**src/rtl/alfa_sequenciador.sv**
```systemverilog
// Note-sequence controller for the Alfa_desc decoder: plays a programmable table of
// {tom, notas, duration} entries, one-shot or looping, with abort and live table writes.
module alfa_sequenciador #(
    parameter int DEPTH    = 16,
    parameter int DUR_W    = 8,
    parameter int PRESCALE = 1000,
    localparam int ADDR_W  = $clog2(DEPTH)
) (
    input  logic              clk,
    input  logic              rst_n,
    input  logic              wr_en,
    input  logic [ADDR_W-1:0] wr_addr,
    input  logic              wr_tom,
    input  logic [2:0]        wr_notas,
    input  logic [DUR_W-1:0]  wr_dur,
    input  logic [ADDR_W:0]   seq_len,
    input  logic              start,
    input  logic              stop,
    input  logic              loop,
    output logic              tom,
    output logic              notas1,
    output logic              notas2,
    output logic              notas3,
    output logic              note_vld,
    output logic [ADDR_W-1:0] step,
    output logic              busy,
    output logic              done
);

    localparam int                PCNT_W   = (PRESCALE > 1) ? $clog2(PRESCALE) : 1;
    localparam logic [PCNT_W-1:0] PRELOAD  = PCNT_W'(PRESCALE - 1);
    localparam logic [PCNT_W-1:0] PCNT_ONE = PCNT_W'(1);
    localparam logic [DUR_W-1:0]  DUR_ONE  = DUR_W'(1);
    localparam logic [ADDR_W-1:0] PTR_ONE  = ADDR_W'(1);
    localparam logic [ADDR_W:0]   LEN_ONE  = (ADDR_W+1)'(1);
    localparam logic [ADDR_W:0]   DEPTH_L  = (ADDR_W+1)'(DEPTH);

    typedef enum logic [1:0] {IDLE, FETCH, PLAY, FINISH} state_e;

    state_e              state_q, state_d;
    logic [ADDR_W-1:0]   ptr_q,   ptr_d;
    logic [ADDR_W:0]     len_q,   len_d;
    logic [DUR_W-1:0]    dcnt_q,  dcnt_d;
    logic [PCNT_W-1:0]   pcnt_q,  pcnt_d;
    logic [3:0]          note_q,  note_d;
    logic                vld_q,   vld_d;
    logic [ADDR_W-1:0]   step_q,  step_d;
    logic                done_q,  done_d;

    logic [DUR_W+3:0]    mem_q [DEPTH];
    logic [DUR_W+3:0]    entry;
    logic [DUR_W-1:0]    entry_dur;
    logic                last_entry;

    // Table has no reset: contents are undefined until the host writes them.
    always_ff @(posedge clk) begin
        if (wr_en) begin
            mem_q[wr_addr] <= {wr_tom, wr_notas, wr_dur};
        end
    end

    assign entry      = mem_q[ptr_q];
    assign entry_dur  = entry[DUR_W-1:0];
    assign last_entry = ({1'b0, ptr_q} == (len_q - LEN_ONE));

    always_ff @(posedge clk or negedge rst_n) begin
        if (!rst_n) begin
            state_q <= IDLE;
            ptr_q   <= '0;
            len_q   <= '0;
            dcnt_q  <= '0;
            pcnt_q  <= '0;
            note_q  <= '0;
            vld_q   <= 1'b0;
            step_q  <= '0;
            done_q  <= 1'b0;
        end else begin
            state_q <= state_d;
            ptr_q   <= ptr_d;
            len_q   <= len_d;
            dcnt_q  <= dcnt_d;
            pcnt_q  <= pcnt_d;
            note_q  <= note_d;
            vld_q   <= vld_d;
            step_q  <= step_d;
            done_q  <= done_d;
        end
    end

    always_comb begin
        state_d = state_q;
        ptr_d   = ptr_q;
        len_d   = len_q;
        dcnt_d  = dcnt_q;
        pcnt_d  = pcnt_q;
        note_d  = note_q;
        vld_d   = vld_q;
        step_d  = step_q;
        done_d  = 1'b0;
        if (stop) begin
            state_d = IDLE;
            note_d  = '0;
            vld_d   = 1'b0;
            step_d  = '0;
        end else begin
            case (state_q)
                IDLE: begin
                    if (start && (seq_len != '0)) begin
                        state_d = FETCH;
                        ptr_d   = '0;
                        len_d   = (seq_len > DEPTH_L) ? DEPTH_L : seq_len;
                    end
                end
                FETCH: begin
                    note_d  = entry[DUR_W+3:DUR_W];
                    step_d  = ptr_q;
                    vld_d   = 1'b1;
                    dcnt_d  = (entry_dur == '0) ? DUR_ONE : entry_dur;
                    pcnt_d  = PRELOAD;
                    state_d = PLAY;
                end
                PLAY: begin
                    // One tick = PRESCALE cycles; the note ends on the last cycle of its last tick.
                    if (pcnt_q != '0) begin
                        pcnt_d = pcnt_q - PCNT_ONE;
                    end else if (dcnt_q > DUR_ONE) begin
                        dcnt_d = dcnt_q - DUR_ONE;
                        pcnt_d = PRELOAD;
                    end else begin
                        dcnt_d = '0;
                        if (!last_entry) begin
                            ptr_d   = ptr_q + PTR_ONE;
                            state_d = FETCH;
                        end else if (loop) begin
                            ptr_d   = '0;
                            state_d = FETCH;
                        end else begin
                            state_d = FINISH;
                        end
                    end
                end
                FINISH: begin
                    done_d  = 1'b1;
                    note_d  = '0;
                    vld_d   = 1'b0;
                    step_d  = '0;
                    state_d = IDLE;
                end
                default: state_d = IDLE;
            endcase
        end
    end

    assign {tom, notas1, notas2, notas3} = note_q;
    assign note_vld = vld_q;
    assign step     = step_q;
    assign busy     = (state_q != IDLE);
    assign done     = done_q;

endmodule

```
**config.mk**
```make
export PLATFORM = ihp-sg13g2
export DESIGN_NAME = alfa_sequenciador
export DESIGN_NICKNAME = d
export VERILOG_FILES = /design/src/rtl/alfa_sequenciador.sv
export SDC_FILE = /design/constraint.sdc
export NUM_CORES = 1
export LEC_CHECK = 0
export BUFFER_PORTS_ARGS = -buffer_cell sg13g2_buf_2
export CAP_MARGIN = 10
export CORE_ASPECT_RATIO = 1.75
export CORE_MARGIN = 24
export CORE_UTILIZATION = 50
export DETAILED_ROUTE_END_ITERATION = 6
export GPL_ROUTABILITY_DRIVEN = 0
export HOLD_SLACK_MARGIN = 0.03
export PLACE_DENSITY_LB_ADDON = 0.25
export SETUP_SLACK_MARGIN = 0.2
export SLEW_MARGIN = 20
export SYNTH_ARGS = -nofsm -noshare
export SYNTH_HDL_FRONTEND = slang
export SYNTH_SLANG_ARGS = --single-unit
```
**constraint.sdc**
```tcl
create_clock -name clk -period 1.5 [get_ports clk]
set_input_delay 0.075 -clock clk [delete_from_list [all_inputs] [get_ports clk]]
set_output_delay 0.075 -clock clk [all_outputs]
set_load 0.02 [all_outputs]
```
=== Word level (Yosys, flattened, before mapping) ===
Memories as Yosys holds them, arrays and structs flattened.
Cells that the tools add are included.

* Memories: 1
* Memory bits (writable): 192
* Output and inout bits: 11
* Register bits: 39
* Word-level logic and storage cells: 74

* $lt $le $gt $ge: 2
* Add/subtract/negate cells: 4
* Reductions and logical operators: 14
* Bitwise gates (word level): 1
* Equal/unequal tests: 12
* Muxes and demuxes: 31

{| class="wikitable"
|+ Memory list
! memory !! words !! width !! rd ports !! clocked after Yosys merged registers in !! wr ports !! RTL line !! source
|-
| mem_q || 16 || 12 || 1 || 0 || 1 || 50 || <nowiki>logic [DUR_W+3:0] mem_q [DEPTH];</nowiki>
|}

{| class="wikitable"
|+ Operators by type and width
! kind !! number
|-
| $mux W4 || 7
|-
| $mux W8 || 3
|-
| $pmux W4 S2 || 3
|-
| $mux W10 || 2
|-
| $pmux W10 S2 || 1
|-
| $pmux W8 S2 || 1
|-
| $ne A3 B3 Y1 const B || 5
|-
| $mux W2 || 6
|-
| $reduce_and A3 Y1 || 4
|-
| $reduce_bool A10 Y1 || 1
|-
| $sub A10 B1 Y10 const B || 1
|-
| $gt A8 B1 Y1 const B || 1
|-
| $logic_not A8 Y1 || 1
|-
| $pmux W2 S4 || 1
|-
| $sub A8 B1 Y8 const B || 1
|-
| $ne A2 B2 Y1 const B || 3
|-
| $reduce_and A6 Y1 || 1
|-
| $reduce_bool A2 Y1 || 3
|-
| $eq A4 B5 Y1 || 1
|-
| $gt A5 B5 Y1 const B || 1
|-
| $mux W1 || 5
|-
| $mux W5 || 1
|-
| $reduce_bool A5 Y1 || 1
|-
| $sub A5 B1 Y5 const B || 1
|-
| other kinds (8) || 9
|}

=== Logic depth before layout (Yosys ltp) ===
Gate-level depths: netlist of the first run.

* Depth after elaboration: 7
* Depth in mapped cells: 10
* Gate-level depth less buffers: 9

=== Worst setup path before layout of the first run ===
No wires, ideal clock.

* Path kind: register -> register
* Start point: reg ptr_q[2]
* End point: reg note_q[1]
* Arrival: 1.223 ns
* Cell stages (with the launch flop): 9
* Required time: 1.376 ns
* Clock period less this slack: 1.346 ns
* Path slack: 0.154 ns
* Cell sequence: dfrbpq_1 > buf_2 > buf_4 > buf_4 > buf_2 > mux4_1 > mux4_1 > a22oi_1 > nor2_1

* Cells in the longest elaborated chain, start to end: 3

{| class="wikitable"
|+ RTL lines
! what !! RTL line !! source
|-
| from (decl) || 41 || <nowiki>logic [ADDR_W-1:0] ptr_q, ptr_d;</nowiki>
|-
| from (signal assigned) || 79 || <nowiki>ptr_q <= ptr_d;</nowiki>
|-
| $mem_v2 Z16 W12 || n/a ||
|-
| $pmux W4 S2 || 106 || <nowiki>case (state_q)</nowiki>
|-
| $mux W4 || 100 || <nowiki>if (stop) begin</nowiki>
|-
| to (signal assigned) || 83 || <nowiki>note_q <= note_d;</nowiki>
|-
| to (decl) || 45 || <nowiki>logic [3:0] note_q, note_d;</nowiki>
|}

No other way between the ends.
A chain may end at the register's enable or synchronous reset.

=== Worst setup path in the final report of the first run ===
* Start point: reg ptr_q[1]
* End point: reg ptr_q[1]

* Cells in the longest elaborated chain, start to end: 5

{| class="wikitable"
|+ RTL lines
! what !! RTL line !! source
|-
| $add A4 B1 Y4 / $eq A4 B5 Y1 (equally long branches) || 132, 64 ||
|-
| $mux W4 || 131 || <nowiki>if (!last_entry) begin</nowiki>
|-
| $mux W4 || 126 || <nowiki>end else if (dcnt_q > DUR_ONE) begin</nowiki>
|-
| $mux W4 || 124 || <nowiki>if (pcnt_q != '0) begin</nowiki>
|-
| $pmux W4 S2 || 106 ||
|}

Several ways; a longest one is shown, not always the timed one. The select of a mux whose other input is x is not followed.

==> flow_summary_export.csv, run 1 <==
group,metric,value,unit
die,floorplan.initialDensity,51.09,%
grt,antenna_found_initial,0,
detailed_routing,wl_per_cell,30.81,µm
detailed_routing,drt-total-wl,40230,µm
critical_path,r2r_setup_slack,130,ps
synth,ys_ff_latch,231,
final_layout,area_delta_synth_final,24.62,%
synth,yosysWarnings,1,
synth,synth_cell_types,36,
final_layout,nFillCells,1855,
cts,clk_pin_slew,30,ps
timing,tns,0,ps
synth,synthTopCellsByArea,"dfrbpq_1 56%, mux2_1 20%, mux4_1 4.9%, o21ai_1 2.8%, nor2_1 2.5%",
final_layout,finalNetCount,1331,
cts,htreeDepth,3,
detailed_routing,first_iter_violations,396,
synth,synthCells,916,
critical_path,critPathRequiredTime,1670,ps
timing,rsz0062_at_grt,"true",
timing,fin_crit_sh,91.41,%
timing,worst_pin_slew,332.7,ps
detailed_routing,dr.pass1.iters,7,
timing,setup_viol,0,
critical_path,critPathArrivalTime,1540,ps
grt,grt_use_total,8.487,%
cts,cts_tree,"built",
timing,maxSlewHeadroom,86.73,%
min_path,hold_path_depth,4,
die,pin_count,38,
cts,cts_buffers,38,
grt,grt_pass1_vias,8181,
synth,ys_seq_area_share,55.81,%
synth,synth_top_area_cell,"dfrbpq_1",
min_path,worstHoldEndpoint,"ptr_q[3]",
min_path,hold_class,"input port to flip-flop",
detailed_routing,via_per_inst,6.116,
timing,setup_slack,128.9,ps
final_layout,diodes,0,
grt,use_metal2,22.65,%
critical_path,rr_worst_depth,10,
place,pre_cts_slack,27.03,ps
timing,clock_skew,6.114,ps
cts,cts-root-buf,"buf_8",
grt,use_metal3,12.23,%
die,die_h,314.4,µm
critical_path,critPathCaptureType,"flip-flop",
die,chipWidth,200.2,µm
min_path,hp-start,"loop",
flow_run,cap_violations,0,
place,dp_hpwl,30310,µm
critical_path,rr_endpoint,"ptr_q[1]",
timing,drv_fanout,0,
synth,synth_area_per_cell,22.14,µm²
timing,period_needed,1371,ps
final_layout,drive_gt1_share,13.40,%
die,dieArea,62950,µm²
power_and_ir_drop,peakVddDrop,9335,µV
grt,gr-total-overflow,0,
outcome,outcome,"complete, no violations",
cts,clk_latency,290,ps
power_and_ir_drop,p_per_area,773.2,nW/µm²
timing,finalHoldViolations,0,
timing,slew_viol_final,0,
critical_path,worst-path-max-fanout,5,
detailed_routing,drc,0,
critical_path,start_kind,"flip-flop",
synth,yosys.area.top_type_share,55.81,%
synth,syn_area,20280,µm²
die,rows,69,
die,coreArea,39690,µm²
timing,fmax,0.7294,GHz
critical_path,r2r_start,"ptr_q[1]",
power_and_ir_drop,leakage,1.094,µW
grt,grt_pass1_wl,59960,µm
cts,clockBufferDepth,3,
grt,grt_use_metal4,0.1535,%
die,taps,0,
grt,grt_max_degree,9,
critical_path,worstSetupPathType,"flip-flop to flip-flop",
detailed_routing,ant_nets,0,
detailed_routing,vias,7987,
cts,cts_sinks,231,
place,io_buffers,37,
grt,top_usage_layer,"Metal2",
[registers in the layout, summed over array words and instances, names as in the netlist]
name and cells:
note_q 4, len_q 5, done 1, note_vld 1, pcnt_q 10, ptr_q 4
dcnt_q 8, state_q 2, mem_q 192, step 4
[per-stage QoR]
| stage | std cells | hold slack, ps | instance area (µm²) | power, µW | util, % |
|---|---|---|---|---|---|
| 2_1_floorplan | 1107 | 172.0 | 21680 | 12830 | - |
| 3_3_place_gp | 1212 | 264.7 | 22590 | 13790 | 56.92 |
| 3_5_place_dp | 1212 | 271.7 | 22590 | 13860 | 56.92 |
| 4_1_cts | 1294 | 49.49 | 25040 | 19450 | 63.09 |
| 5_1_grt | 1306 | 66.46 | 25270 | 20180 | 63.67 |
| 6_report | 1306 | 76.82 | 25270 | 19540 | 63.67 |
[worst max-delay path, stage by stage, from the launching register on]
cell      delay (ps)
dfrbpq_2         210
buf_8             90
nor2b_2           70
buf_8             90
mux2_1           100
a21oi_2           60
or3_2            240
buf_2            100
mux2_1           120
o21ai_1          100
o21ai_1           70
[repair_timing]
action,CTS,global route
resized for setup,45,30
setup endpoints to repair,19,25
setup buffers,20,12
hold endpoints to repair,33,0
hold buffers,20,0
pin swaps,25,26
[kinds of logic (layout without fill, tap and decap cells)]
family          after synthesis  after routing  synth area share, %
simple gates                196            196                8.251
mux                         249            249                24.84
compound gates              135            135                6.600
other cells                   1            192              0.03580
flops                       231            231                55.81
xor+xnor                      3              3               0.2148
buf+inv                     101            300                4.242
[layout make-up]
cell class              instances  area [µm²]  area share, %
tie cells                     192        1393          5.515
repair buffers                243        2576          10.20
inverters                      15       87.09         0.3447
clock buffers                  41        1664          6.585
clock inverters                 1       5.443        0.02154
multi-input cells             583        8212          32.50
flip-flops and latches        231       11330          44.84
[per-layer routing]
layer	wire length, µm	up-vias
Metal1	-	4073
Metal2	22540	3721
Metal3	16200	191
Metal4	1495	2
Metal5	3	-
[layout by cell type (no fill, tap or decap), types with 4 or more instances in the layout]
master,synthesis,final
mux2_1,223,223
nor4_2,1,4
dfrbpq_2,0,7
nor2_2,0,5
a221oi_1,11,11
nand2_1,30,28
o21ai_1,63,63
inv_1,14,13
nand3_1,10,10
dfrbpq_1,231,224
dlygate4sd3_1,0,20
nand2b_1,25,24
nor2_1,70,65
a22oi_1,21,21
nand3b_1,4,4
nor3_1,16,14
or2_1,5,5
a21oi_1,36,32
nor2b_1,10,6
buf_8,2,28
nor2b_2,0,4
a21oi_2,1,5
and3_1,4,4
buf_16,1,36
buf_2,13,65
buf_1,62,128
and2_1,8,6
nand2_2,2,4
mux4_1,26,26
tiehi,1,192
buf_4,8,7
[synth_stat cells]
cell type	n
a21oi_2	1
nor3_1	16
nand4_1	3
buf_16	1
mux2_1	223
buf_8	2
nand3_1	10
a21o_1	3
o21ai_1	63
and3_1	4
inv_2	1
nor2_1	70
xnor2_1	1
buf_1	62
or3_1	2
nand2_1	30
or2_2	1
or2_1	5
and2_1	8
buf_4	8
nand3b_1	4
dfrbpq_1	231
mux4_1	26
a22oi_1	21
nand2_2	2
inv_1	14
nand2b_1	25
a221oi_1	11
nor2b_1	10
nor4_2	1
nor4_1	3
or4_1	2
xor2_1	2
buf_2	13
a21oi_1	36
tiehi	1
[worst max-delay path by stage]
stage,from,endpoint,slack [ps],cells past startpoint
finish,ptr_q[1],ptr_q[1],130,10
global route,ptr_q[2],dcnt_q[0],50,9
detailed placement,ptr_q[2],note_q[3],30,7
floorplan,ptr_q[2],note_q[1],210,8
global placement,ptr_q[2],dcnt_q[0],40,8
CTS,ptr_q[2],dcnt_q[0],150,9
[where the power goes]
group | switching (µW) | total, µW | internal [µW]
sequential | 558 | 10700 | 10100
clock | 1840 | 5370 | 3530
combinational | 1550 | 3490 | 1940
total | 3940 | 19500 | 15600
No activity file was read; power rests on OpenSTA's default activity.
==> run 2, diff against run 1 <==
Clock period 1.5 ns to 1.19 ns, I/O delays scaled along.
==> flow_summary_export.csv, run 2 (same netlist as run 1, synthesis figures left out) <==
group,metric,value,unit
outcome,outcome,"finished with violations",
outcome,violations,"negative setup slack",
final_layout,nFillCells,1787,
critical_path,start_kind,"flip-flop",
final_layout,final_util,65.40,%
die,rows,69,
detailed_routing,dr_wl_metal4,1327,µm
timing,maxSlewHeadroom,90.03,%
min_path,worstHoldEndpoint,"dcnt_q[7]",
timing,drv_fanout,0,
final_layout,instances_no_fill,1368,
critical_path,path_cells,"buf_8 -> buf_16 -> buf_16 -> nand2b_1 -> o21ai_1 -> a221oi_1 -> a22oi_1 -> buf_1 -> buf_2 -> nor2_2 -> a21oi_2 -> o21ai_1",
detailed_routing,metal3_length,15950,µm
die,coreArea,39690,µm²
cts,clk_latency,290,ps
detailed_routing,wl_metal2,23440,µm
detailed_routing,drt-total-wl,40720,µm
place,dp_hpwl,30020,µm
power_and_ir_drop,leakage,1.064,µW
die,die_h,314.4,µm
timing,slew_viol_final,0,
critical_path,rr_worst_depth,12,
grt,grt_pass1_vias,8339,
critical_path,critPathArrivalTime,1570,ps
die,floorplan.initialDensity,51.09,%
die,pin_count,38,
critical_path,r2r_setup_slack,-230,ps
final_layout,diodes,0,
place,placedCellCount,1273,
cts,cts-root-buf,"buf_8",
cts,cts_buffers,38,
detailed_routing,vias,8173,
place,io_buffers,37,
detailed_routing,ant_nets,0,
timing,period_needed,1417,ps
timing,fin_crit_sh,119.0,%
timing,setup_viol,25,
final_layout,area_delta_synth_final,28.00,%
die,dieArea,62950,µm²
cts,htreeDepth,3,
critical_path,rr_endpoint,"dcnt_q[5]",
final_layout,final_cell_mix,"223 x mux2_1, 221 x dfrbpq_1, 192 x tiehi, 158 x buf_1, 91 x buf_2",
critical_path,critical-path-slowest-cell,"a221oi_1",
cts,clockBufferDepth,3,
critical_path,critPathCaptureType,"flip-flop",
power_and_ir_drop,peakVddDrop,35810,µV
min_path,hold_class,"input port to flip-flop",
grt,gr-total-overflow,0,
grt,antenna_found_initial,0,
final_layout,regMostFlops,"mem_q",
final_layout,finalNetCount,1393,
detailed_routing,dr.pass1.iters,5,
grt,grt_max_degree,9,
final_layout,final_common_cell,"mux2_1",
timing,fmax,0.7059,GHz
cts,cts_sinks,231,
timing,setup_slack,-226.6,ps
final_layout,top_regs,"mem_q (192), pcnt_q (10), dcnt_q (8)",
cts,clk_pin_slew,20,ps
final_layout,largest_reg_flops,192,
grt,grt_pass1_wl,61050,µm
place,pre_cts_slack,-253.0,ps
critical_path,worstSetupPathType,"flip-flop to flip-flop",
die,chipWidth,200.2,µm
cts,cts_tree,"built",
critical_path,critPathRequiredTime,1350,ps
detailed_routing,via_per_inst,5.974,
critical_path,worst-path-max-fanout,7,
final_layout,drive_gt1_share,17.32,%
grt,grt_use_total,8.544,%
timing,tns,-3077,ps
min_path,hold_path_depth,3,
timing,clock_skew,6.384,ps
timing,finalHoldViolations,0,
critical_path,max_stage_delay,240,ps
timing,worst_pin_slew,250.1,ps
detailed_routing,first_iter_violations,434,
detailed_routing,wl_per_cell,29.77,µm
min_path,hp-start,"stop",
power_and_ir_drop,p_per_area,957.8,nW/µm²
critical_path,r2r_start,"ptr_q[2]",
die,taps,0,
timing,rsz0062_at_grt,"true",
power_and_ir_drop,fin_total_pwr,24860,µW
flow_run,cap_violations,0,
detailed_routing,drc,0,
-- run 2: cell count changes in the layout (fill, tap and decap cells not counted), sizes merged --
cell	before	now
buf	264	329
dlygate4sd3	20	17
-- run 2: worst max-delay path by stage --
stage | startpoint | endpoint | cells after the start
floorplan | pcnt_q[0] | ptr_q[3] | 10
global placement | ptr_q[0] | dcnt_q[0] | 9
detailed placement | ptr_q[0] | dcnt_q[0] | 9
CTS | ptr_q[2] | dcnt_q[0] | 9
global route | ptr_q[2] | dcnt_q[5] | 12
finish | ptr_q[2] | dcnt_q[5] | 12
-- run 2: worst max-delay path, delay by kind of cell, from the launching register on --
family | cells | cell delay (ps)
buffers and inverters | 5 | 440
AO/OA/AOI/OAI | 5 | 570
AND/OR/NAND/NOR | 2 | 90
flip-flops | 1 | 200
-- run 2: repair_timing --
action / 4_1_cts / 5_1_grt
gates resized for setup: 65 / 50
cloned: 0 / 0
hold buffers: 17 / 0
pin swaps: 28 / 30
endpoints found under the setup margin: 28 / 33
endpoints found under the hold margin: 40 / 0
setup buffers: 18 / 18
-- run 2: cell type report --
type	instances	area [µm²]	share of cell area, %
tie cells	192	1393	5.369
clock inverters	1	5.443	0.02097
flip-flops and latches	231	11330	43.67
multi-input cells	583	8323	32.07
inverters	15	97.98	0.3775
clock buffers	41	1664	6.411
repair buffers	305	3135	12.08
-- run 2: stage by stage --
step,hold WS (ps),cell area (µm²)
2_1_floorplan,156.5,21980
3_3_place_gp,228.3,23140
3_5_place_dp,236.8,23140
4_1_cts,33.66,25540
5_1_grt,53.41,25950
6_report,61.00,25950
-- run 2: routing by layer --
metal	share of wire (%)	track usage (%)	up-vias
Metal5	0.0098	0	-
Metal4	3.3	0	2
Metal3	39	11.94	194
Metal1	-	-	4190
Metal2	58	23.42	3787
-- run 2: where the power goes --
group	switching (µW)	internal [µW]	total, µW
Combinational	2100	2600	4700
Clock	2310	4460	6760
Sequential	644	12800	13400
